## src/rtl/sound_pkg.sv

```systemverilog
// Shared types and constants for the sound-to-LED frame scheduler.
package sound_pkg;

  typedef enum logic [1:0] {
    IDLE    = 2'd0,
    CAPTURE = 2'd1,
    COMMIT  = 2'd2
  } state_t;

  localparam logic [3:0] AN_DIG0 = 4'b1110;
  localparam logic [3:0] AN_DIG1 = 4'b1101;
  localparam logic [3:0] AN_DIG2 = 4'b1011;
  localparam logic [3:0] AN_DIG3 = 4'b0111;

  localparam int FRAME_BITS_DEF = 8;

endpackage

```

## src/rtl/sound_frame_scheduler_tick_divider.sv

```systemverilog
// Free-running clock-enable generator: tick is high for one cycle every DIV+1 cycles.
module tick_divider #(
  parameter int DIV = 2
) (
  input  logic clk,
  input  logic rst,
  output logic tick
);

  localparam int CW = (DIV > 0) ? $clog2(DIV + 1) : 1;

  logic [CW-1:0] cnt;

  always_ff @(posedge clk or posedge rst) begin
    if (rst) begin
      cnt <= '0;
    end else if (cnt == CW'(DIV)) begin
      cnt <= '0;
    end else begin
      cnt <= cnt + 1'b1;
    end
  end

  assign tick = (cnt == CW'(DIV));

endmodule

```

## src/rtl/sound_frame_scheduler.sv

```systemverilog
// Single-clock sound sampler: assembles aout samples into frames, commits them to the LED bar
// and scans the anodes. Define PEAK_HOLD_EN to hold peaks for HOLD_FRAMES commits.
module sound_frame_scheduler
  import sound_pkg::*;
#(
  parameter int SAMPLE_DIV  = 6944,
  parameter int SCAN_DIV    = 100000,
  parameter int FRAME_BITS  = FRAME_BITS_DEF,
  parameter int HOLD_FRAMES = 4
) (
  input  logic                  clk,
  input  logic                  rst,
  input  logic                  en,
  input  logic                  aout,
  input  logic                  dout,
  output logic [FRAME_BITS-1:0] led,
  output logic                  frame_valid,
  output logic                  sound_det,
  output logic [3:0]            an,
  output logic                  sample_tick,
  output logic                  scan_tick,
  output logic                  busy,
  output state_t                state
);

  localparam int BW = $clog2(FRAME_BITS + 1);

  logic                  aout_m;
  logic                  aout_s;
  logic                  dout_m;
  state_t                state_next;
  logic [BW-1:0]         bit_cnt;
  logic [BW-1:0]         bit_cnt_next;
  logic [FRAME_BITS-1:0] shift_reg;
  logic [FRAME_BITS-1:0] shift_next;
  logic                  commit;

  tick_divider #(.DIV(SAMPLE_DIV)) u_sample_div (
    .clk  (clk),
    .rst  (rst),
    .tick (sample_tick)
  );

  tick_divider #(.DIV(SCAN_DIV)) u_scan_div (
    .clk  (clk),
    .rst  (rst),
    .tick (scan_tick)
  );

  // Two-flop synchronizers for the asynchronous comparator and detector bits.
  always_ff @(posedge clk or posedge rst) begin
    if (rst) begin
      aout_m    <= 1'b0;
      aout_s    <= 1'b0;
      dout_m    <= 1'b0;
      sound_det <= 1'b0;
    end else begin
      aout_m    <= aout;
      aout_s    <= aout_m;
      dout_m    <= dout;
      sound_det <= dout_m;
    end
  end

  always_ff @(posedge clk or posedge rst) begin
    if (rst) begin
      an <= AN_DIG0;
    end else if (scan_tick) begin
      case (an)
        AN_DIG0: an <= AN_DIG1;
        AN_DIG1: an <= AN_DIG2;
        AN_DIG2: an <= AN_DIG3;
        default: an <= AN_DIG0;
      endcase
    end
  end

  always_ff @(posedge clk or posedge rst) begin
    if (rst) begin
      state     <= IDLE;
      bit_cnt   <= '0;
      shift_reg <= '0;
    end else begin
      state     <= state_next;
      bit_cnt   <= bit_cnt_next;
      shift_reg <= shift_next;
    end
  end

  always_comb begin
    state_next   = state;
    bit_cnt_next = bit_cnt;
    shift_next   = shift_reg;
    commit       = 1'b0;
    case (state)
      IDLE: begin
        bit_cnt_next = '0;
        if (en) state_next = CAPTURE;
      end
      CAPTURE: begin
        if (!en) begin
          // Abort: partial frame is dropped, the LED bar keeps the last commit.
          state_next   = IDLE;
          bit_cnt_next = '0;
        end else if (sample_tick) begin
          shift_next   = {shift_reg[FRAME_BITS-2:0], aout_s};
          bit_cnt_next = bit_cnt + 1'b1;
          if (bit_cnt == BW'(FRAME_BITS - 1)) state_next = COMMIT;
        end
      end
      COMMIT: begin
        commit       = 1'b1;
        bit_cnt_next = '0;
        state_next   = en ? CAPTURE : IDLE;
      end
      default: begin
        state_next   = IDLE;
        bit_cnt_next = '0;
      end
    endcase
  end

  assign frame_valid = (state == COMMIT);
  assign busy        = (state == CAPTURE) && (bit_cnt != '0);

`ifdef PEAK_HOLD_EN
  localparam int HW = $clog2(HOLD_FRAMES + 1);

  logic [HW-1:0] hold_cnt;

  // New lit bits stick immediately; a quieter frame only replaces the bar after the hold expires.
  always_ff @(posedge clk or posedge rst) begin
    if (rst) begin
      led      <= '0;
      hold_cnt <= '0;
    end else if (commit) begin
      if ((shift_reg & ~led) != '0) begin
        led      <= led | shift_reg;
        hold_cnt <= '0;
      end else if (hold_cnt == HW'(HOLD_FRAMES - 1)) begin
        led      <= shift_reg;
        hold_cnt <= '0;
      end else begin
        hold_cnt <= hold_cnt + 1'b1;
      end
    end
  end
`else
  always_ff @(posedge clk or posedge rst) begin
    if (rst) begin
      led <= '0;
    end else if (commit) begin
      led <= shift_reg;
    end
  end
`endif

endmodule

```

## config.mk

```make
export PLATFORM = ihp-sg13g2
export DESIGN_NAME = sound_frame_scheduler
export DESIGN_NICKNAME = d
export VERILOG_FILES = /design/src/rtl/sound_pkg.sv /design/src/rtl/sound_frame_scheduler_tick_divider.sv /design/src/rtl/sound_frame_scheduler.sv
export SDC_FILE = /design/constraint.sdc
export NUM_CORES = 1
export LEC_CHECK = 0
export BUFFER_PORTS_ARGS = -buffer_cell sg13g2_buf_2
export CORE_MARGIN = 22
export CORE_UTILIZATION = 58
export DETAILED_ROUTE_END_ITERATION = 10
export PLACE_DENSITY_LB_ADDON = 0.1
export SYNTH_ARGS = -nofsm -noshare
export SYNTH_HDL_FRONTEND = slang
export SYNTH_SLANG_ARGS = --single-unit
```

## constraint.sdc

```tcl
create_clock -name clk -period 2.3 [get_ports clk]
set_clock_uncertainty 0.15 [all_clocks]
set_input_delay 0.575 -clock clk [delete_from_list [all_inputs] [get_ports clk]]
set_output_delay 0.575 -clock clk [all_outputs]
set_load 0.005 [all_outputs]
```

==> impl_metrics.py, run 1 <==
metrics = {
    "routing": {
        "drtIter0Drc": 90,
        "via_per_inst": 6.14,
        "dr.pass1.iters": 4,
        "routedWlPerCell_um": 22.9,
        "remaining_drc_errors": 0,
        "route.vias.total": 1751,
        "ant_nets": 0,
        "wl_um": 6520,
    },
    "cts": {
        "clk_pin_slew_ps": 30,
        "clkLatencyLatePin_ps": 330,
        "cts_tree": "built",
        "cts_hold_buf": 0,
        "clk_path_buf_depth": 2,
        "numCtsBuffers": 17,
        "clock_sinks": 60,
        "clock_tree.root_cell": "buf_4",
        "htree_levels": 4,
    },
    "global_routing": {
        "grt_pass1_wl_um": 10700,
        "gr-usage-all-layers_pct": 5.40,
        "antenna_found_initial": 0,
        "grt_overflow_total": 0,
        "grt_pass1_vias": 1870,
        "grt_max_degree": 17,
    },
    "die": {
        "tap_cells": 0,
        "die_area_um2": 18300,
        "dieWidth_um": 135,
        "core-area_um2": 7890,
        "initial_core_util_pct": 61.3,
        "ios": 24,
        "dieHeight_um": 135,
        "rows": 23,
    },
    "logic_synthesis": {
        "syn_area_um2": 4830,
        "synth.top_cell.area_share_pct": 60.8,
        "yosys_warnings": 1,
        "ys_ff_latch": 60,
        "synthCells": 230,
        "synth_cell_type_count": 24,
        "synth_nets": 235,
        "synth_top_cell_by_area": "dfrbpq_1",
        "yosysSeqAreaShare_pct": 60.8,
        "synth_area_leaders": "dfrbpq_1, mux2_1, xnor2_1, nor2_1, nand4_1",
        "synth_area_per_cell_um2": 21.0,
    },
    "sta": {
        "hold_viol": 0,
        "relSlewSlack_pct": 83.8,
        "worst_pin_slew_ps": 406,
        "post-route-period-util_pct": 91.3,
        "min_period_ps": 2100,
        "drv_fanout": 1,
        "maxSlewViolCount": 0,
        "setup_viol": 0,
        "rsz0062_at_grt": "false",
        "setup_tns_ps": 0,
        "fmax_mhz": 476,
    },
    "status": {
        "run_status": "complete, but fails checks",
        "violations": "fanout limit",
    },
    "critical_path": {
        "r2r_end": "shift_reg[3]",
        "critical_path.max_stage_delay_ps": 340,
        "crit_family": "simple AND/OR/NAND/NOR gates",
        "required_ps": 1570,
        "cp.arrival_ps": 1380,
        "r2r_setup_slack_ps": 790,
        "worst-r2r-cell-count": 4,
        "cpMaxStageDelayCell": "nand4_1",
        "path_cells": "nor2b_1 -> nand4_1 -> nor2_2 -> buf_2",
        "path_class": "flip-flop to output port",
        "r2r-start": "u_sample_div.cnt[0]",
        "crit_fanout": 6,
        "start_kind": "flip-flop",
        "endpoint_kind": "output port",
        "critPathBufInv": 1,
    },
    "layout": {
        "layout_common_cells": "dfrbpq_1, buf_2, nor2_1, mux2_1, xnor2_1",
        "synthToLayoutAreaGrowth_pct": 14.6,
        "layout-drive-gt1-share_pct": 16.5,
        "fill_cells": 354,
        "nets": 288,
        "regMostFlops": "u_scan_div.cnt",
        "final_common_cell": "dfrbpq_1",
        "antenna_cells": 0,
        "largestRegisters": "u_scan_div.cnt (17), u_sample_div.cnt (13)",
        "largest_register_ffs": 17,
    },
    "worst_hold_path": {
        "hold_end": "sound_det",
        "worstHoldPathCells": 0,
        "min-delay-start": "dout_m",
        "hp-class": "flip-flop to flip-flop",
    },
    "placement": {
        "hpwl_um": 4820,
        "gp_congestion": 0.478,
        "portBuffers": 23,
    },
    "power": {
        "worst_ir_drop_vdd_mv": 2.98,
        "fin_total_pwr_mw": 2.23,
        "p_leak_nw": 181,
        "p_per_area_nw_per_um2": 403,
    },
    "job": {
        "cap_violations": 0,
    },
}
[worst max path at each step]
stage | startpoint | to | slack, ps | depth (start not counted)
final | u_sample_div.cnt[5] | sample_tick | 200 | 4
after global routing | u_sample_div.cnt[5] | sample_tick | 100 | 4
after CTS | u_sample_div.cnt[0] | sample_tick | 90 | 4
after detailed placement | u_sample_div.cnt[0] | sample_tick | 440 | 4
after global placement | u_sample_div.cnt[0] | sample_tick | 520 | 4
after floorplan | rst | an[0] | 310 | 1
[stage by stage]
| step | std cells | worst slack [ps] | area, µm² | hold slack (ps) | utilization [%] |
|---|---|---|---|---|---|
| 2_1_floorplan | 230 | 315 | 4830 | 33.6 | - |
| 3_3_place_gp | 261 | 522 | 5100 | 37.8 | 64.6 |
| 3_5_place_dp | 261 | 444 | 5100 | 38.2 | 64.6 |
| 4_1_cts | 282 | 85.2 | 5510 | 46.8 | 69.9 |
| 5_1_grt | 285 | 105 | 5540 | 50.0 | 70.2 |
| 6_report | 285 | 200 | 5540 | 45.5 | 70.2 |
[layout make-up]
cell class              instances  area, µm²  area share, %
clock buffers                  17        392           7.08
multi-input cells             152       1790           32.3
repair buffers                 36        307           5.54
inverters                      16       87.1           1.57
flip-flops and latches         60       2940           53.1
clock inverters                 4       21.8          0.393
[metal layers]
layer | vias up | global-route usage (%) | wire (µm)
Metal5 | - | 0 | 0
Metal4 | 0 | 0 | 49
Metal1 | 964 | - | -
Metal2 | 779 | 14.4 | 3630
Metal3 | 8 | 8.00 | 2840
[report_power, final]
| part | switching (mW) | internal, mW |
|---|---|---|
| combinational | 0.0169 | 0.00665 |
| clock | 0.279 | 0.528 |
| sequential | 0.000974 | 1.40 |
[synth_stat cells (all sizes together)]
| master | number |
|---|---|
| nand3 | 10 |
| nor2b | 5 |
| or3 | 2 |
| buf | 2 |
| nor3 | 6 |
| dfrbpq | 60 |
| mux2 | 22 |
| a21oi | 2 |
| nand2 | 11 |
| and2 | 6 |
| nand4 | 13 |
| a221oi | 1 |
| and4 | 5 |
| xnor2 | 22 |
| nor2 | 24 |
| inv | 16 |
| and3 | 2 |
| o21ai | 3 |
| nor4 | 14 |
| xor2 | 4 |
[cells by family after synthesis]
| group | count (synthesis) | share of synthesized area (%) |
|---|---|---|
| simple gates | 98 | 19.7 |
| flops | 60 | 60.8 |
| xor+xnor | 26 | 7.81 |
| mux | 22 | 8.26 |
| buf+inv | 18 | 2.14 |
| compound gates | 6 | 1.24 |
[repair_timing]
| item | in CTS | in global routing |
|---|---|---|
| endpoints found under the setup margin | 0 | 1 |
| setup buffers | 0 | 3 |
| resized for setup | 0 | 0 |
Power figures use the tool's default switching activity.
==> inputs of run 2 (changes only) <==
ABC_AREA = 0   (was not set)
GPL_TIMING_DRIVEN = 0   (was not set)
==> run 2 against run 1 <==
The run still ends with fanout limit unresolved. Non-clock buffer count grew 2. Design area grew 0.23%. Global-route usage grew 0.079 points. Sequential share of layout area shrank 0.12 points. Cell count grew 0.70%. Combinational power grew 3%. Fmax shrank 1.3%.
==> impl_metrics.py, run 2 (same netlist as run 1, synthesis figures left out) <==
metrics = {
    "status": {
        "run_status": "complete, but fails checks",
        "violations": "fanout limit",
    },
    "cts": {
        "clkLatencyLatePin_ps": 330,
        "htree_levels": 4,
        "clock_tree.root_cell": "buf_4",
        "clock_sinks": 60,
        "cts_tree": "built",
        "clk_path_buf_depth": 2,
        "cts-resized-gates": 0,
        "numCtsBuffers": 17,
        "clk_pin_slew_ps": 30,
    },
    "sta": {
        "fmax_mhz": 470,
        "setup_ws_ps": 173,
        "hold_viol": 0,
        "rsz0062_at_grt": "false",
        "post-route-period-util_pct": 92.5,
        "relSlewSlack_pct": 85.8,
        "worst_pin_slew_ps": 356,
        "setup_viol": 0,
        "min_period_ps": 2130,
        "drv_fanout": 1,
        "maxSlewViolCount": 0,
    },
    "global_routing": {
        "grt_pass1_vias": 1847,
        "gr-usage-all-layers_pct": 5.48,
        "antenna_found_initial": 0,
        "grt_max_degree": 17,
        "grt_overflow_total": 0,
        "grt_pass1_wl_um": 11000,
    },
    "placement": {
        "post-place-ws_ps": 409,
        "dpl_cell_area_um2": 5130,
        "gp_congestion": 0.475,
        "portBuffers": 23,
        "hpwl_um": 4790,
    },
    "die": {
        "dieWidth_um": 135,
        "dieHeight_um": 135,
        "ios": 24,
        "die_area_um2": 18300,
        "core-area_um2": 7890,
        "tap_cells": 0,
        "rows": 23,
        "initial_core_util_pct": 61.3,
    },
    "critical_path": {
        "critPathBufInv": 1,
        "cpMaxStageDelayCell": "nand4_1",
        "path_cells": "nor2b_1 -> nand4_1 -> nor2_2 -> buf_2",
        "cp.arrival_ps": 1400,
        "crit_fanout": 6,
        "crit_family": "simple AND/OR/NAND/NOR gates",
        "r2r_setup_slack_ps": 780,
        "endpoint_kind": "output port",
        "start_kind": "flip-flop",
        "required_ps": 1570,
        "path_class": "flip-flop to output port",
        "critical_path.max_stage_delay_ps": 350,
    },
    "layout": {
        "layout-drive-gt1-share_pct": 16.0,
        "antenna_cells": 0,
        "largest_register_ffs": 17,
        "largestRegisters": "u_scan_div.cnt (17), u_sample_div.cnt (13)",
        "nets": 290,
        "final_common_cell": "dfrbpq_1",
        "synthToLayoutAreaGrowth_pct": 14.8,
        "regMostFlops": "u_scan_div.cnt",
        "fin_util_pct": 70.3,
        "fin_area_um2": 5550,
        "layout_common_cells": "dfrbpq_1, buf_2, nor2_1, mux2_1, xnor2_1",
    },
    "routing": {
        "ant_nets": 0,
        "remaining_drc_errors": 0,
        "dr.pass1.iters": 4,
        "via_per_inst": 6.14,
        "routedWlPerCell_um": 23.2,
        "route.vias.total": 1762,
        "drtIter0Drc": 100,
        "wl_um": 6650,
    },
    "power": {
        "p_leak_nw": 180,
        "fin_total_pwr_mw": 2.23,
        "worst_ir_drop_vdd_mv": 3.32,
        "p_per_area_nw_per_um2": 403,
    },
    "worst_hold_path": {
        "hp-class": "flip-flop to flip-flop",
    },
    "job": {
        "cap_violations": 0,
    },
}
[run 2: cell count changes in the layout (fill, tap and decap cells not counted), sizes merged]
| cell | previous run | this run |
|---|---|---|
| buf | 53 | 55 |
[run 2: worst paths after layout]
kind,start,to,cells after the start
max in group asynchronous,rst,led[7],6
min in group asynchronous,rst,u_scan_div.cnt[6],4
max,u_sample_div.cnt[5],sample_tick,4
max reg2reg,u_scan_div.cnt[11],an[2],5
min,aout_m,aout_s,0
min reg2reg,aout_m,aout_s,0
[run 2: report_power, final]
| group | internal, mW | switching (mW) |
|---|---|---|
| clock network | 0.528 | 0.282 |
| logic | 0.00696 | 0.0172 |
| registers | 1.40 | 0.00103 |
[run 2: final cells by class]
class	instances	area [µm²]
timing repair buffer	36	303
inverter	16	87.1
fill	354	2340
multi-input combinational	152	1790
sequential	60	2940
buffer	2	16.3
clock inverter	4	21.8
clock buffer	17	392
[run 2: worst register-to-register path, delay by kind of cell, from the launching register on]
| kind | cells | stage delay [ps] |
|---|---|---|
| and+or+nand+nor | 3 | 600 |
| DFF | 1 | 220 |
| buffers and inverters | 1 | 220 |
| muxes | 1 | 200 |
[run 2: metrics by stage]
stage | TNS (ps) | std cells | hold WS [ps]
2_1_floorplan | 0 | 230 | 33.6
3_3_place_gp | -4950 | 253 | 37.7
3_5_place_dp | 0 | 265 | 38.0
4_1_cts | 0 | 286 | 46.8
5_1_grt | 0 | 287 | 48.9
6_report | 0 | 287 | 44.4
[run 2: what timing repair did]
action	in CTS	in global routing
setup buffers	0	1
hold buffers	0	0
endpoints found under the setup margin	0	1
[run 2: routing by layer]
metal / up-vias / wire length, µm / global-route usage [%]
Metal5: - / 0 / 0
Metal4: 0 / 47 / 0
Metal3: 14 / 2900 / 8.22
Metal2: 780 / 3700 / 14.5
Metal1: 968 / - / -
==> inputs of run 3 (changes only) <==
clock period = 2 ns   (was 2.3 ns; I/O delays follow)
==> run 3 against run 2 <==
The run still ends with fanout limit unresolved. Global-route usage hardly changed. Sequential power up 15%. Non-clock buffer count is 5 higher. Combinational power increased by 14%. Hold slack improved by 0.54 ps. Highest routed layer unchanged.
==> impl_metrics.py, run 3 (same netlist as run 1, synthesis figures left out) <==
metrics = {
    "status": {
        "run_status": "complete, but fails checks",
        "violations": "fanout limit",
    },
    "critical_path": {
        "cp.arrival_ps": 1230,
        "start_kind": "flip-flop",
        "path_class": "flip-flop to output port",
        "path_cells": "nor4_2 -> nand4_1 -> nor2_2 -> buf_2",
        "r2r_setup_slack_ps": 480,
        "critical_path.max_stage_delay_ps": 240,
        "required_ps": 1350,
        "endpoint_kind": "output port",
        "worst-r2r-cell-count": 5,
        "crit_fanout": 7,
        "cpMaxStageDelayCell": "dfrbpq_1",
    },
    "power": {
        "p_int_mw": 2.22,
        "combinationalPowerShare_pct": 1.1,
        "p_per_area_nw_per_um2": 459,
        "fin_total_pwr_mw": 2.57,
        "pwr-share-clk_pct": 36.2,
        "p_leak_nw": 179,
        "sw_frac_of_total_pct": 13.3,
        "p_sw_mw": 0.342,
        "worst_ir_drop_vdd_mv": 3.82,
        "power_frac_seq_pct": 62.7,
    },
    "die": {
        "die_area_um2": 18300,
        "tap_cells": 0,
        "rows": 23,
        "ios": 24,
        "dieHeight_um": 135,
        "core-area_um2": 7890,
        "dieWidth_um": 135,
        "initial_core_util_pct": 61.3,
    },
    "routing": {
        "ant_nets": 0,
        "routedWlPerCell_um": 22.7,
        "wl_metal3_um": 2890,
        "remaining_drc_errors": 0,
        "route.vias.total": 1752,
        "via_per_inst": 6.00,
        "wl_metal4_um": 49,
        "wl_metal2_um": 3700,
        "drtIter0Drc": 95,
        "wl_um": 6640,
        "dr.pass1.iters": 4,
    },
    "sta": {
        "maxSlewViolCount": 0,
        "fmax_mhz": 532,
        "relSlewSlack_pct": 86.7,
        "post-route-period-util_pct": 94.1,
        "rsz0062_at_grt": "false",
        "min_period_ps": 1880,
        "setup_ws_ps": 119,
        "drv_fanout": 1,
        "hold_viol": 0,
        "worst_pin_slew_ps": 333,
        "setup_viol": 0,
    },
    "cts": {
        "cts_tree": "built",
        "clock_tree.root_cell": "buf_4",
        "htree_levels": 4,
        "clkLatencyLatePin_ps": 320,
        "cts-resized-gates": 0,
        "numCtsBuffers": 17,
        "clk_pin_slew_ps": 30,
        "clock_sinks": 60,
        "cts_hold_buf": 0,
        "clk_path_buf_depth": 2,
    },
    "layout": {
        "largestRegisters": "u_scan_div.cnt (17), u_sample_div.cnt (13)",
        "layout-drive-gt1-share_pct": 15.8,
        "nets": 295,
        "final_common_cell": "dfrbpq_1",
        "antenna_cells": 0,
        "synthToLayoutAreaGrowth_pct": 15.6,
        "regMostFlops": "u_scan_div.cnt",
        "fill_cells": 348,
        "fin_area_um2": 5580,
        "largest_register_ffs": 17,
        "layout_common_cells": "dfrbpq_1, buf_2, nor2_1, mux2_1, xnor2_1",
    },
    "placement": {
        "gp_congestion": 0.475,
        "portBuffers": 23,
        "dpl_cell_area_um2": 5130,
        "post-place-ws_ps": 184,
        "hpwl_um": 4790,
    },
    "job": {
        "cap_violations": 0,
    },
    "global_routing": {
        "antenna_found_initial": 0,
        "top_usage_layer": "Metal2",
        "grt_use_metal4_pct": 0,
        "grt_overflow_total": 0,
        "use_metal3_pct": 8.22,
        "grt_pass1_wl_um": 11000,
        "use_metal2_pct": 14.5,
        "grt_max_degree": 17,
        "grt_pass1_vias": 1852,
        "gr-usage-all-layers_pct": 5.48,
    },
    "worst_hold_path": {
        "hp-class": "flip-flop to flip-flop",
        "worstHoldPathCells": 0,
    },
}
## run 3: repair_timing
item,4_1_cts,5_1_grt
endpoints found under the setup margin,1,1
setup buffers,2,4
pin swaps,2,2
## run 3: power groups by stage
stage	Clock, mW	Combinational (mW)	Sequential [mW]
final	0.928	0.0277	1.61
after floorplan	0	0.0150	1.63
after global routing	0.993	0.0314	1.61
after CTS	0.949	0.0288	1.61
after global placement	0	0.0236	1.63
after detailed placement	0	0.0285	1.62
## run 3: worst paths after layout
kind                                          start                end
min in group asynchronous                       rst  u_scan_div.cnt[6]
worst max register to register    u_scan_div.cnt[1]              an[2]
worst min-delay path                         aout_m             aout_s
worst max-delay path            u_sample_div.cnt[0]        sample_tick
worst min register to register               aout_m             aout_s
max in group asynchronous                       rst             led[7]
## run 3: worst max-delay path: cells and delay by family (launching register included)
family                 cells  cell delay, ps
buffers and inverters      1             110
flip-flops                 1             240
AND/OR/NAND/NOR            3             560
## run 3: routing by layer
metal   up-vias  part of all wire (%)
Metal5        -                     0
Metal4        0                  0.74
Metal3       10                    44
Metal2      765                    56
Metal1      977                     -
## run 3: final cells by class
cell class                 instances  area [µm²]  share of cell area [%]
sequential                        60        2940                    52.6
multi-input combinational        152        1790                    32.0
clock buffer                      17         392                    7.02
timing repair buffer              41         339                    6.08
inverter                          16        87.1                    1.56
clock inverter                     4        21.8                   0.390
buffer                             2        16.3                   0.292
## run 3: through the flow
step                      hold slack (ps)  setup TNS, ps  cells  utilization, %
after floorplan                      33.6              0    230               -
after global placement               37.7         -18450    253            63.9
after detailed placement             38.0              0    265            65.0
after CTS                            46.8              0    288            70.4
after global routing                 48.9              0    292            70.8
final                                44.9              0    292            70.8
